==> src/rtl/cpu_clock_sequencer_pkg.sv <==
// Shared definitions for the CPU clock sequencer: sequencer states and
// key request decoding with its priority order.
package cpu_clock_sequencer_pkg;

  typedef enum logic [1:0] {
    ST_HOLD = 2'd0,
    ST_RUN  = 2'd1,
    ST_HALT = 2'd2,
    ST_STEP = 2'd3
  } seq_state_e;

  typedef enum logic [2:0] {
    REQ_NONE  = 3'd0,
    REQ_RESET = 3'd1,
    REQ_HALT  = 3'd2,
    REQ_RUN   = 3'd3,
    REQ_STEP  = 3'd4
  } req_e;

  // Only the highest-priority request of a cycle is acted on: reset > halt > run > step.
  function automatic req_e pick_request(input logic rst_r, input logic halt_r,
                                        input logic run_r, input logic step_r);
    if (rst_r)       return REQ_RESET;
    else if (halt_r) return REQ_HALT;
    else if (run_r)  return REQ_RUN;
    else if (step_r) return REQ_STEP;
    else             return REQ_NONE;
  endfunction

endpackage

==> src/rtl/cpu_clock_sequencer_key_conditioner.sv <==
// Board key conditioning: two-flop synchroniser, level debounce and a
// single-cycle pulse on each accepted press.
module key_conditioner #(
  parameter int DEBOUNCE = 120000
) (
  input  logic clk,
  input  logic rst,
  input  logic key_i,
  output logic press_o
);

  localparam int            CW       = $clog2(DEBOUNCE + 1);
  localparam logic [CW-1:0] CNT_LOAD = CW'(DEBOUNCE - 1);

  logic          meta_q;
  logic          sync_q;
  logic          level_q;
  logic          press_q;
  logic [CW-1:0] cnt_q;

  // cnt_q counts down the samples that disagree with the accepted level.
  always_ff @(posedge clk or posedge rst) begin
    if (rst) begin
      meta_q  <= 1'b0;
      sync_q  <= 1'b0;
      level_q <= 1'b0;
      press_q <= 1'b0;
      cnt_q   <= CNT_LOAD;
    end else begin
      meta_q  <= key_i;
      sync_q  <= meta_q;
      press_q <= 1'b0;
      if (sync_q == level_q) begin
        cnt_q <= CNT_LOAD;
      end else if (cnt_q == '0) begin
        level_q <= sync_q;
        press_q <= sync_q;
        cnt_q   <= CNT_LOAD;
      end else begin
        cnt_q <= cnt_q - 1'b1;
      end
    end
  end

  assign press_o = press_q;

endmodule

==> src/rtl/cpu_clock_sequencer.sv <==
// Two-phase slow CPU clock generator with power-on/key reset sequencing
// and run/halt/single-step control from the board keys.
module cpu_clock_sequencer
  import cpu_clock_sequencer_pkg::*;
#(
  parameter int CLOCKDELAY    = 10000,
  parameter int POWERUP_DELAY = 1000000,
  parameter int RESET_HOLD    = 1000,
  parameter int DEBOUNCE      = 120000,
  parameter int START_RUNNING = 1
) (
  input  logic        clk,
  input  logic        reset,
  input  logic        key_run,
  input  logic        key_halt,
  input  logic        key_step,
  input  logic        key_reset,
  output logic        slowclk,
  output logic        slowclk90,
  output logic        reset_bar,
  output logic        running,
  output logic        halted,
  output logic [15:0] cycle_count
);

  localparam int HALF     = CLOCKDELAY + 1;
  localparam int PERIOD   = 2 * HALF;
  localparam int LAG      = HALF / 2;
  localparam int PW       = $clog2(PERIOD);
  localparam int HOLD_MAX = (POWERUP_DELAY > RESET_HOLD) ? POWERUP_DELAY : RESET_HOLD;
  localparam int HW       = $clog2(HOLD_MAX + 1);

  localparam logic [PW-1:0] PH_LAST  = PW'(PERIOD - 1);
  localparam logic [PW-1:0] PH_HALF  = PW'(HALF);
  localparam logic [PW-1:0] PH_LAG   = PW'(LAG);
  localparam logic [PW-1:0] PH_BOUND = PW'(LAG + HALF);
  localparam logic [HW-1:0] HOLD_PU  = HW'(POWERUP_DELAY);
  localparam logic [HW-1:0] HOLD_KEY = HW'(RESET_HOLD);

  // state   | meaning
  // HOLD    | reset_bar low, clocks low, hold counter running down
  // RUN     | free-running two-phase clock
  // HALT    | clocks parked at a cycle boundary, phase frozen
  // STEP    | one full cycle, then back to HALT at the next boundary
  seq_state_e    state_q, state_d;
  logic [HW-1:0] hold_q, hold_d;
  logic [PW-1:0] ph_q, ph_d, ph_next;
  logic [15:0]   cycle_count_q, cycle_count_d;
  logic          halt_pend_q, halt_pend_d;
  logic          reset_bar_q, reset_bar_d;
  logic          slowclk_q, slowclk90_q, running_q, halted_q;
  logic          run_p, halt_p, step_p, reset_p;
  logic          halt_now;
  req_e          req;

  key_conditioner #(.DEBOUNCE(DEBOUNCE)) u_key_run (
    .clk(clk), .rst(reset), .key_i(key_run), .press_o(run_p));
  key_conditioner #(.DEBOUNCE(DEBOUNCE)) u_key_halt (
    .clk(clk), .rst(reset), .key_i(key_halt), .press_o(halt_p));
  key_conditioner #(.DEBOUNCE(DEBOUNCE)) u_key_step (
    .clk(clk), .rst(reset), .key_i(key_step), .press_o(step_p));
  key_conditioner #(.DEBOUNCE(DEBOUNCE)) u_key_reset (
    .clk(clk), .rst(reset), .key_i(key_reset), .press_o(reset_p));

  always_comb begin
    state_d       = state_q;
    hold_d        = hold_q;
    ph_d          = ph_q;
    cycle_count_d = cycle_count_q;
    halt_pend_d   = halt_pend_q;
    reset_bar_d   = reset_bar_q;
    halt_now      = 1'b0;
    req           = pick_request(reset_p, halt_p, run_p, step_p);
    ph_next       = (ph_q == PH_LAST) ? '0 : ph_q + 1'b1;

    if (req == REQ_RESET) begin
      state_d       = ST_HOLD;
      hold_d        = HOLD_KEY;
      reset_bar_d   = 1'b0;
      cycle_count_d = '0;
      halt_pend_d   = 1'b0;
    end else begin
      case (state_q)
        ST_HOLD: begin
          if (hold_q == '0) begin
            reset_bar_d = 1'b1;
            if (START_RUNNING != 0) begin
              state_d       = ST_RUN;
              ph_d          = '0;
              cycle_count_d = 16'd1;
            end else begin
              state_d       = ST_HALT;
              ph_d          = PH_BOUND;
              cycle_count_d = '0;
            end
          end else begin
            hold_d = hold_q - 1'b1;
          end
        end
        ST_RUN: begin
          ph_d = ph_next;
          if (ph_next == '0) cycle_count_d = cycle_count_q + 16'd1;
          halt_now = halt_pend_q || (req == REQ_HALT);
          if (halt_now && ph_next == PH_BOUND) begin
            state_d     = ST_HALT;
            halt_pend_d = 1'b0;
          end else begin
            halt_pend_d = halt_now;
          end
        end
        ST_STEP: begin
          ph_d = ph_next;
          if (ph_next == '0) cycle_count_d = cycle_count_q + 16'd1;
          if (req == REQ_RUN)              state_d = ST_RUN;
          else if (ph_next == PH_BOUND)    state_d = ST_HALT;
        end
        ST_HALT: begin
          if (req == REQ_RUN)       state_d = ST_RUN;
          else if (req == REQ_STEP) state_d = ST_STEP;
        end
      endcase
    end
  end

  // Clock outputs are registered decodes of the next phase, so they switch
  // on the same edge as the state (and are forced low on entry to HOLD).
  always_ff @(posedge clk or posedge reset) begin
    if (reset) begin
      state_q       <= ST_HOLD;
      hold_q        <= HOLD_PU;
      ph_q          <= '0;
      cycle_count_q <= '0;
      halt_pend_q   <= 1'b0;
      reset_bar_q   <= 1'b0;
      slowclk_q     <= 1'b0;
      slowclk90_q   <= 1'b0;
      running_q     <= 1'b0;
      halted_q      <= 1'b0;
    end else begin
      state_q       <= state_d;
      hold_q        <= hold_d;
      ph_q          <= ph_d;
      cycle_count_q <= cycle_count_d;
      halt_pend_q   <= halt_pend_d;
      reset_bar_q   <= reset_bar_d;
      slowclk_q     <= (state_d != ST_HOLD) && (ph_d < PH_HALF);
      slowclk90_q   <= (state_d != ST_HOLD) && (ph_d >= PH_LAG) && (ph_d < PH_BOUND);
      running_q     <= (state_d == ST_RUN);
      halted_q      <= (state_d == ST_HALT);
    end
  end

  assign slowclk     = slowclk_q;
  assign slowclk90   = slowclk90_q;
  assign reset_bar   = reset_bar_q;
  assign running     = running_q;
  assign halted      = halted_q;
  assign cycle_count = cycle_count_q;

endmodule
==> config.mk <==
export PLATFORM = asap7
export DESIGN_NAME = cpu_clock_sequencer
export DESIGN_NICKNAME = d
export VERILOG_FILES = /design/src/rtl/cpu_clock_sequencer_pkg.sv /design/src/rtl/cpu_clock_sequencer_key_conditioner.sv /design/src/rtl/cpu_clock_sequencer.sv
export SDC_FILE = /design/constraint.sdc
export NUM_CORES = 1
export LEC_CHECK = 0
export BUFFER_PORTS_ARGS = -buffer_cell BUFx2_ASAP7_75t_R
export CORE_MARGIN = 1
export CORE_UTILIZATION = 42
export CORNER = WC
export CTS_BUF_LIST = BUFx4_ASAP7_75t_R
export CTS_CLUSTER_SIZE = 28
export DETAILED_ROUTE_END_ITERATION = 7
export GPL_TIMING_DRIVEN = 0
export PLACE_DENSITY = 0.65
export SLEW_MARGIN = 20
export SYNTH_ARGS = -nofsm -noshare
export SYNTH_HDL_FRONTEND = slang
export SYNTH_SLANG_ARGS = --single-unit
==> constraint.sdc <==
# times in ps, capacitances in fF
create_clock -name clk -period 1780 [get_ports clk]
set_input_delay 89 -clock clk [delete_from_list [all_inputs] [get_ports clk]]
set_output_delay 89 -clock clk [all_outputs]
set_load 2 [all_outputs]
==> results of run 1 <==
[cells in the mapped netlist, types with 2 or more instances]
cell and instances:
OAI21x1 11, AO221x1 2, BUFx3 3, AND5x1 15, AO21x1 17, XOR2x2 9
AOI21x1 27, DFFASRHQNx1 143, OR3x1 23, AND2x2 39, XNOR2x2 61, OR4x1 18
INVx1 62, NOR2x1 29, NOR3x1 3, OA21x2 46, AOI211x1 2, BUFx2 25
NAND2x1 32, OR2x2 55, AO32x1 4, OR5x1 8, AND4x1 22, AND3x1 44
OA211x2 8
[flip-flops by register name, indices dropped and copies added (netlist names), 2 cells and up]
signal             count
ph_q                  15
u_key_step.cnt_q      17
state_q                2
u_key_halt.cnt_q      17
cycle_count           16
u_key_run.cnt_q       17
u_key_reset.cnt_q     17
hold_q                20
[through the flow]
step                hold slack (ps)  instances
floorplan                      67.2        858
finish                         21.4       1049
global placement               67.4       1002
detailed placement             68.3       1008
global route                   10.6       1049
CTS                            16.5       1049
[cells in the final DEF (no fill, tap or decap), drive strengths merged]
cell,instances
AO221,2
AOI21,27
AND2,39
OR5,8
AO32,4
XOR2,9
BUF,89
AO31,1
NAND2,32
OA211,8
CKINVDC,1
AND4,22
NOR2,29
OR2,55
INV,74
NOR3,3
NAND3,1
AOI211,2
OAI21,11
TIEHI,143
OA21,46
OR3,23
XNOR2,62
AND5,15
DFFASRHQN,143
AO21,18
AND3,44
OR4,18
OA31,1
AOI22,1
[kinds of logic (layout without fill, tap and decap cells)]
| group | count (synthesis) | after routing |
|---|---|---|
| compound gates | 121 | 121 |
| other cells | 1 | 143 |
| xor+xnor | 71 | 71 |
| flops | 143 | 143 |
| simple gates | 289 | 289 |
| buf+inv | 91 | 164 |
[critical path: stages, from the launching register on]
cell	delay, ps
DFFASRHQNx1	92
BUFx3	45
OR5x1	94
OR4x1	73
OR2x2	41
AO221x1	48
BUFx6f	34
OR3x1	79
OR5x1	81
INVx1	16
AO21x2	30
[layout make-up]
class,instances,area share [%]
sequential,143,42.3
tie,143,4.88
clock buffer,19,1.51
tap,118,2.69
timing repair buffer,41,3.38
clock inverter,13,1.02
inverter,62,2.15
buffer,29,1.74
multi-input combinational,481,40.3
[power groups by stage]
stage | clock, W | combinational (W) | sequential, W
after CTS | 0.0000480 | 0.00000816 | 0.0000520
after detailed placement | 0 | 0.00000790 | 0.0000536
after floorplan | 0 | 0.00000611 | 0.0000537
after global placement | 0 | 0.00000681 | 0.0000538
after global routing | 0.0000503 | 0.00000869 | 0.0000520
final | 0.0000469 | 0.00000813 | 0.0000520
[path summary, 6_finish.rpt]
path,start,to,slack (ps),depth (start not counted)
setup reg to reg,ph_q[6]$_DFF_PP0_,cycle_count[15]$_DFFE_PP0P_,1120,10
hold reg to reg,u_key_run.meta_q$_DFF_PP0_,u_key_run.sync_q$_DFF_PP0_,66,1
hold / removal,reset,u_key_reset.cnt_q[6]$_DFF_PP0_,21,3
min in group clk,key_reset,u_key_reset.meta_q$_DFF_PP0_,25,3
setup / recovery,ph_q[6]$_DFF_PP0_,cycle_count[15]$_DFFE_PP0P_,1120,10
max in group asynchronous,reset,hold_q[16]$_DFFE_PP1P_,1542,6
[repair_timing]
action	in CTS	in global routing
endpoints found under the hold margin	10	0
gates resized for setup	0	0
hold buffers	9	0
[metal layers]
layer,vias to the layer above,global-route usage (%),wire length (microns)
M5,0,1.57,27
M6,0,0,0
M3,251,12.3,871
M7,-,0,0
M4,26,1.60,113
M2,4020,16.2,738
M1,2693,-,-
==> impl_metrics.json, run 1 <==
{
  "clk_latency_ps": 112,
  "routed_wl_mm": 1.75,
  "layout_setup_ws_ps": 1120,
  "synthToLayoutAreaGrowth_pct": 15.6,
  "tightest_slew_ps": 138,
  "max_freq_mhz": 1510,
  "hold_viol_final": 0,
  "p_sw_w": 0.0000340,
  "worst_setup_path_end_kind": "flop",
  "finalNetCount": 924,
  "fin_crit_ps": 660,
  "drc": 0,
  "yosysUniqueCellTypes": 33,
  "worstPathRequired_ps": 1864,
  "finClkSkew_ps": 9.24,
  "status": "complete, no violations",
  "ys.flop_type": "DFFASRHQNx1",
  "drt_iter0_drc": 179,
  "critPathArrivalTime_ps": 744,
  "cts_setup_buffers": 0,
  "gp_congestion": 0.574,
  "synth_comb_area_leader": "simple AND/OR/NAND/NOR gates",
  "placementRows": 59,
  "dieHeight_microns": 18.2,
  "vdd_ir_drop_max_mv": 0.355,
  "clk_pin_slew_ps": 39,
  "syn_area_per_cell_sq_um": 0.155,
  "intPower_w": 0.0000716,
  "die_area_sq_um": 333,
  "worstSetupPathType": "reg -> reg",
  "grt-ovfl-total": 0,
  "yosys-top-cells-area": "DFFASRHQNx1 (49%), XNOR2x2 (8.8%), OR2x2 (4.3%), OA21x2 (4.2%), AND3x1 (3.5%)",
  "final_area_sq_um": 128,
  "power_density_mw_per_mm2": 836,
  "multi_input_area_sq_um": 51.6,
  "diodes": 0,
  "cap_violations": 0,
  "switching_share_pct": 31.8,
  "seq_area_frac_synth_pct": 48.9,
  "place_hpwl_mm": 1.25,
  "num_io_pins": 27,
  "combPwrFrac_pct": 7.6,
  "ant_nets": 0,
  "grt_max_degree": 29,
  "path_max_fanout": 9,
  "netlist_area_sq_um": 111,
  "rsz0062_at_grt": "no",
  "wire_per_inst_microns": 1.67,
  "setup_tns_ps": 0,
  "vias": 6990,
  "io_buffers": 26,
  "max-slew-margin-rel_pct": 56.9,
  "hold_class": "in -> async",
  "synth_top_area_share_pct": 48.9,
  "p_leak_nw": 1490,
  "start_util_pct": 42.9,
  "final_core_util_pct": 49.6,
  "placed_area_sq_um": 124,
  "post-route-period-util_pct": 37.1,
  "synth-simple-area-share_pct": 24.2,
  "drt_pass1_iterations": 4,
  "nFillCells": 1303,
  "core_sq_um": 258,
  "ys_warn_count": 1,
  "yosysTopAreaCell": "DFFASRHQNx1",
  "power.share.clock_pct": 43.8,
  "finalPower_w": 0.000107,
  "grt_pass1_vias": 6264,
  "cts.sinks": 143,
  "drive_gt1_share_pct": 34.8,
  "synthAdderAreaFrac_pct": 0,
  "cts_buffer_depth": 2,
  "async_flop_share_pct": 100,
  "h-tree-depth": 4,
  "cts_tree": "built",
  "die_width_microns": 18.2,
  "clockRootBuffer": "BUFx4",
  "drt-vias-per-instance": 6.66,
  "slew_violations": 0,
  "grt_pass1_wl_mm": 2.91,
  "numCtsBuffers": 17,
  "seq_power_share_pct": 48.6,
  "synth_seq_cells": 143,
  "grtUsageTotal_pct": 6.44,
  "synthCells": 716,
  "register_area_sq_um": 54.2,
  "start_kind": "flop",
  "pre_cts_ws_ps": 1126,
  "setup_viol": 0,
  "synth-xor-area-share_pct": 10.3,
  "synth-compound-area-share_pct": 12.1
}
Note: power is estimated with default switching activity, not from simulation.
==> run 2: changes to the inputs <==
==> constraint.sdc (replaced) <==
# times in ps, capacitances in fF
create_clock -name clk -period 673 [get_ports clk]
set_input_delay 33.65 -clock clk [delete_from_list [all_inputs] [get_ports clk]]
set_output_delay 33.65 -clock clk [all_outputs]
set_load 2 [all_outputs]
==> impl_metrics.json, run 2 (synthesis gave the netlist of run 1 again) <==
{
  "path_max_fanout": 9,
  "setup_viol": 0,
  "rsz0062_at_grt": "no",
  "post-route-period-util_pct": 97.1,
  "clockRootBuffer": "BUFx4",
  "num_io_pins": 27,
  "h-tree-depth": 4,
  "worstSetupPathType": "reg -> reg",
  "final_core_util_pct": 50.1,
  "power.share.clock_pct": 44.6,
  "status": "complete, no violations",
  "vdd_ir_drop_max_mv": 1.27,
  "cts.sinks": 143,
  "clk_latency_ps": 114,
  "synthToLayoutAreaGrowth_pct": 16.8,
  "io_buffers": 26,
  "grtUsageTotal_pct": 6.50,
  "finalNetCount": 935,
  "grt_max_degree": 41,
  "crit_buf_inv": 3,
  "multi_input_area_sq_um": 51.6,
  "switching_share_pct": 32.7,
  "die_width_microns": 18.2,
  "intPower_w": 0.000190,
  "layout_common_cells": "DFFASRHQNx1 (143), TIEHIx1 (143), BUFx2 (73)",
  "core_sq_um": 258,
  "cap_violations": 0,
  "critical-path-top-delay-family": "simple AND/OR/NAND/NOR gates",
  "largest_register_ffs": 20,
  "grt-ovfl-total": 0,
  "crit_top_cell": "OR5x1",
  "slew_violations": 0,
  "tightest_slew_ps": 135,
  "gp_congestion": 0.560,
  "grt_pass1_vias": 6429,
  "fin_crit_ps": 653,
  "whs_ps": 19.8,
  "cts_tree": "built",
  "numCtsBuffers": 17,
  "finClkSkew_ps": 10.6,
  "slowest_delay_ps": 93,
  "crit_path_top_delay_cell": "OR5x1",
  "max_freq_mhz": 1530,
  "drt-vias-per-instance": 6.63,
  "p_sw_w": 0.0000928,
  "diodes": 0,
  "start_util_pct": 42.9,
  "dieHeight_microns": 18.2,
  "final_area_sq_um": 129,
  "hold_class": "in -> reg",
  "routed_wl_mm": 1.76,
  "drive_gt1_share_pct": 35.7,
  "die_area_sq_um": 333,
  "wire_per_inst_microns": 1.66,
  "nFillCells": 1328,
  "power_density_mw_per_mm2": 2200,
  "hold_viol_final": 0,
  "max-slew-margin-rel_pct": 57.8,
  "grt_pass1_wl_mm": 2.94,
  "placed_area_sq_um": 124,
  "critPathArrivalTime_ps": 738,
  "worstPathRequired_ps": 757,
  "start_kind": "flop",
  "p_leak_nw": 1500,
  "cts_buffer_depth": 2,
  "drt_pass1_iterations": 4,
  "ant_nets": 0,
  "seq_power_share_pct": 48.3,
  "clk_pin_slew_ps": 40,
  "drt_iter0_drc": 161,
  "vias": 7024,
  "largest-register": "hold_q",
  "drc": 0,
  "worst_setup_path_end_kind": "flop",
  "combPwrFrac_pct": 7.2,
  "register_area_sq_um": 54.2,
  "placementRows": 59,
  "place_hpwl_mm": 1.25,
  "crit_chain": "BUFx3 -> OR5x1 -> OR4x1 -> OR2x2 -> AO221x1 -> BUFx6f -> OR3x2 -> OR5x1 -> INVx1 -> AO21x2"
}
## run 2: tightest hold or removal path, delay by kind of cell
kind,cells,cell delay [ps]
buf+inv,5,127
## run 2: cell type report
class	count	area share, %
sequential	143	41.9
multi-input combinational	481	39.9
tie	143	4.84
timing repair buffer	52	3.88
tap	118	2.66
inverter	62	2.15
buffer	29	1.72
clock inverter	14	1.52
clock buffer	18	1.42
## run 2: per-stage QoR
stage               total power [W]  worst slack [ps]  TNS [ps]  cells
floorplan                  0.000156              52.4         0    858
global placement           0.000158             -34.9     -1457   1002
detailed placement         0.000160              21.0         0   1006
CTS                        0.000287              13.6         0   1057
global route               0.000294             0.893         0   1060
finish                     0.000284              19.7         0   1060
## run 2: per-layer routing
| metal | global-route usage (%) | vias to the layer above | wire length, microns |
|---|---|---|---|
| M7 | 0 | - | 0 |
| M6 | 0 | 0 | 0 |
| M5 | 1.39 | 0 | 22 |
| M4 | 1.87 | 29 | 113 |
| M3 | 13.2 | 270 | 905 |
| M2 | 15.4 | 4010 | 723 |
| M1 | - | 2715 | - |
## run 2: path summary, 6_finish.rpt
check / startpoint / endpoint / slack, ps / cells after the start
min: key_run / u_key_run.meta_q$_DFF_PP0_ / 20 / 5
max in group asynchronous: reset / hold_q[16]$_DFFE_PP1P_ / 512 / 7
max reg2reg: ph_q[5]$_DFF_PP0_ / cycle_count[15]$_DFFE_PP0P_ / 20 / 10
min in group asynchronous: reset / u_key_step.cnt_q[0]$_DFF_PP1_ / 34 / 6
max: ph_q[5]$_DFF_PP0_ / cycle_count[15]$_DFFE_PP0P_ / 20 / 10
min reg2reg: u_key_halt.meta_q$_DFF_PP0_ / u_key_halt.sync_q$_DFF_PP0_ / 61 / 1
## run 2: timing repair
action / CTS / global route
setup buffers: 0 / 2
endpoints found under the setup margin: 0 / 2
hold buffers: 19 / 1
hold endpoints to repair: 77 / 7
gates resized for setup: 0 / 1
## run 2: power by group through the flow
stage	Clock, W	Sequential, W	Combinational [W]
floorplan	0	0.000141	0.0000145
global placement	0	0.000142	0.0000162
detailed placement	0	0.000141	0.0000187
CTS	0.000129	0.000137	0.0000202
global route	0.000135	0.000137	0.0000218
finish	0.000127	0.000137	0.0000203
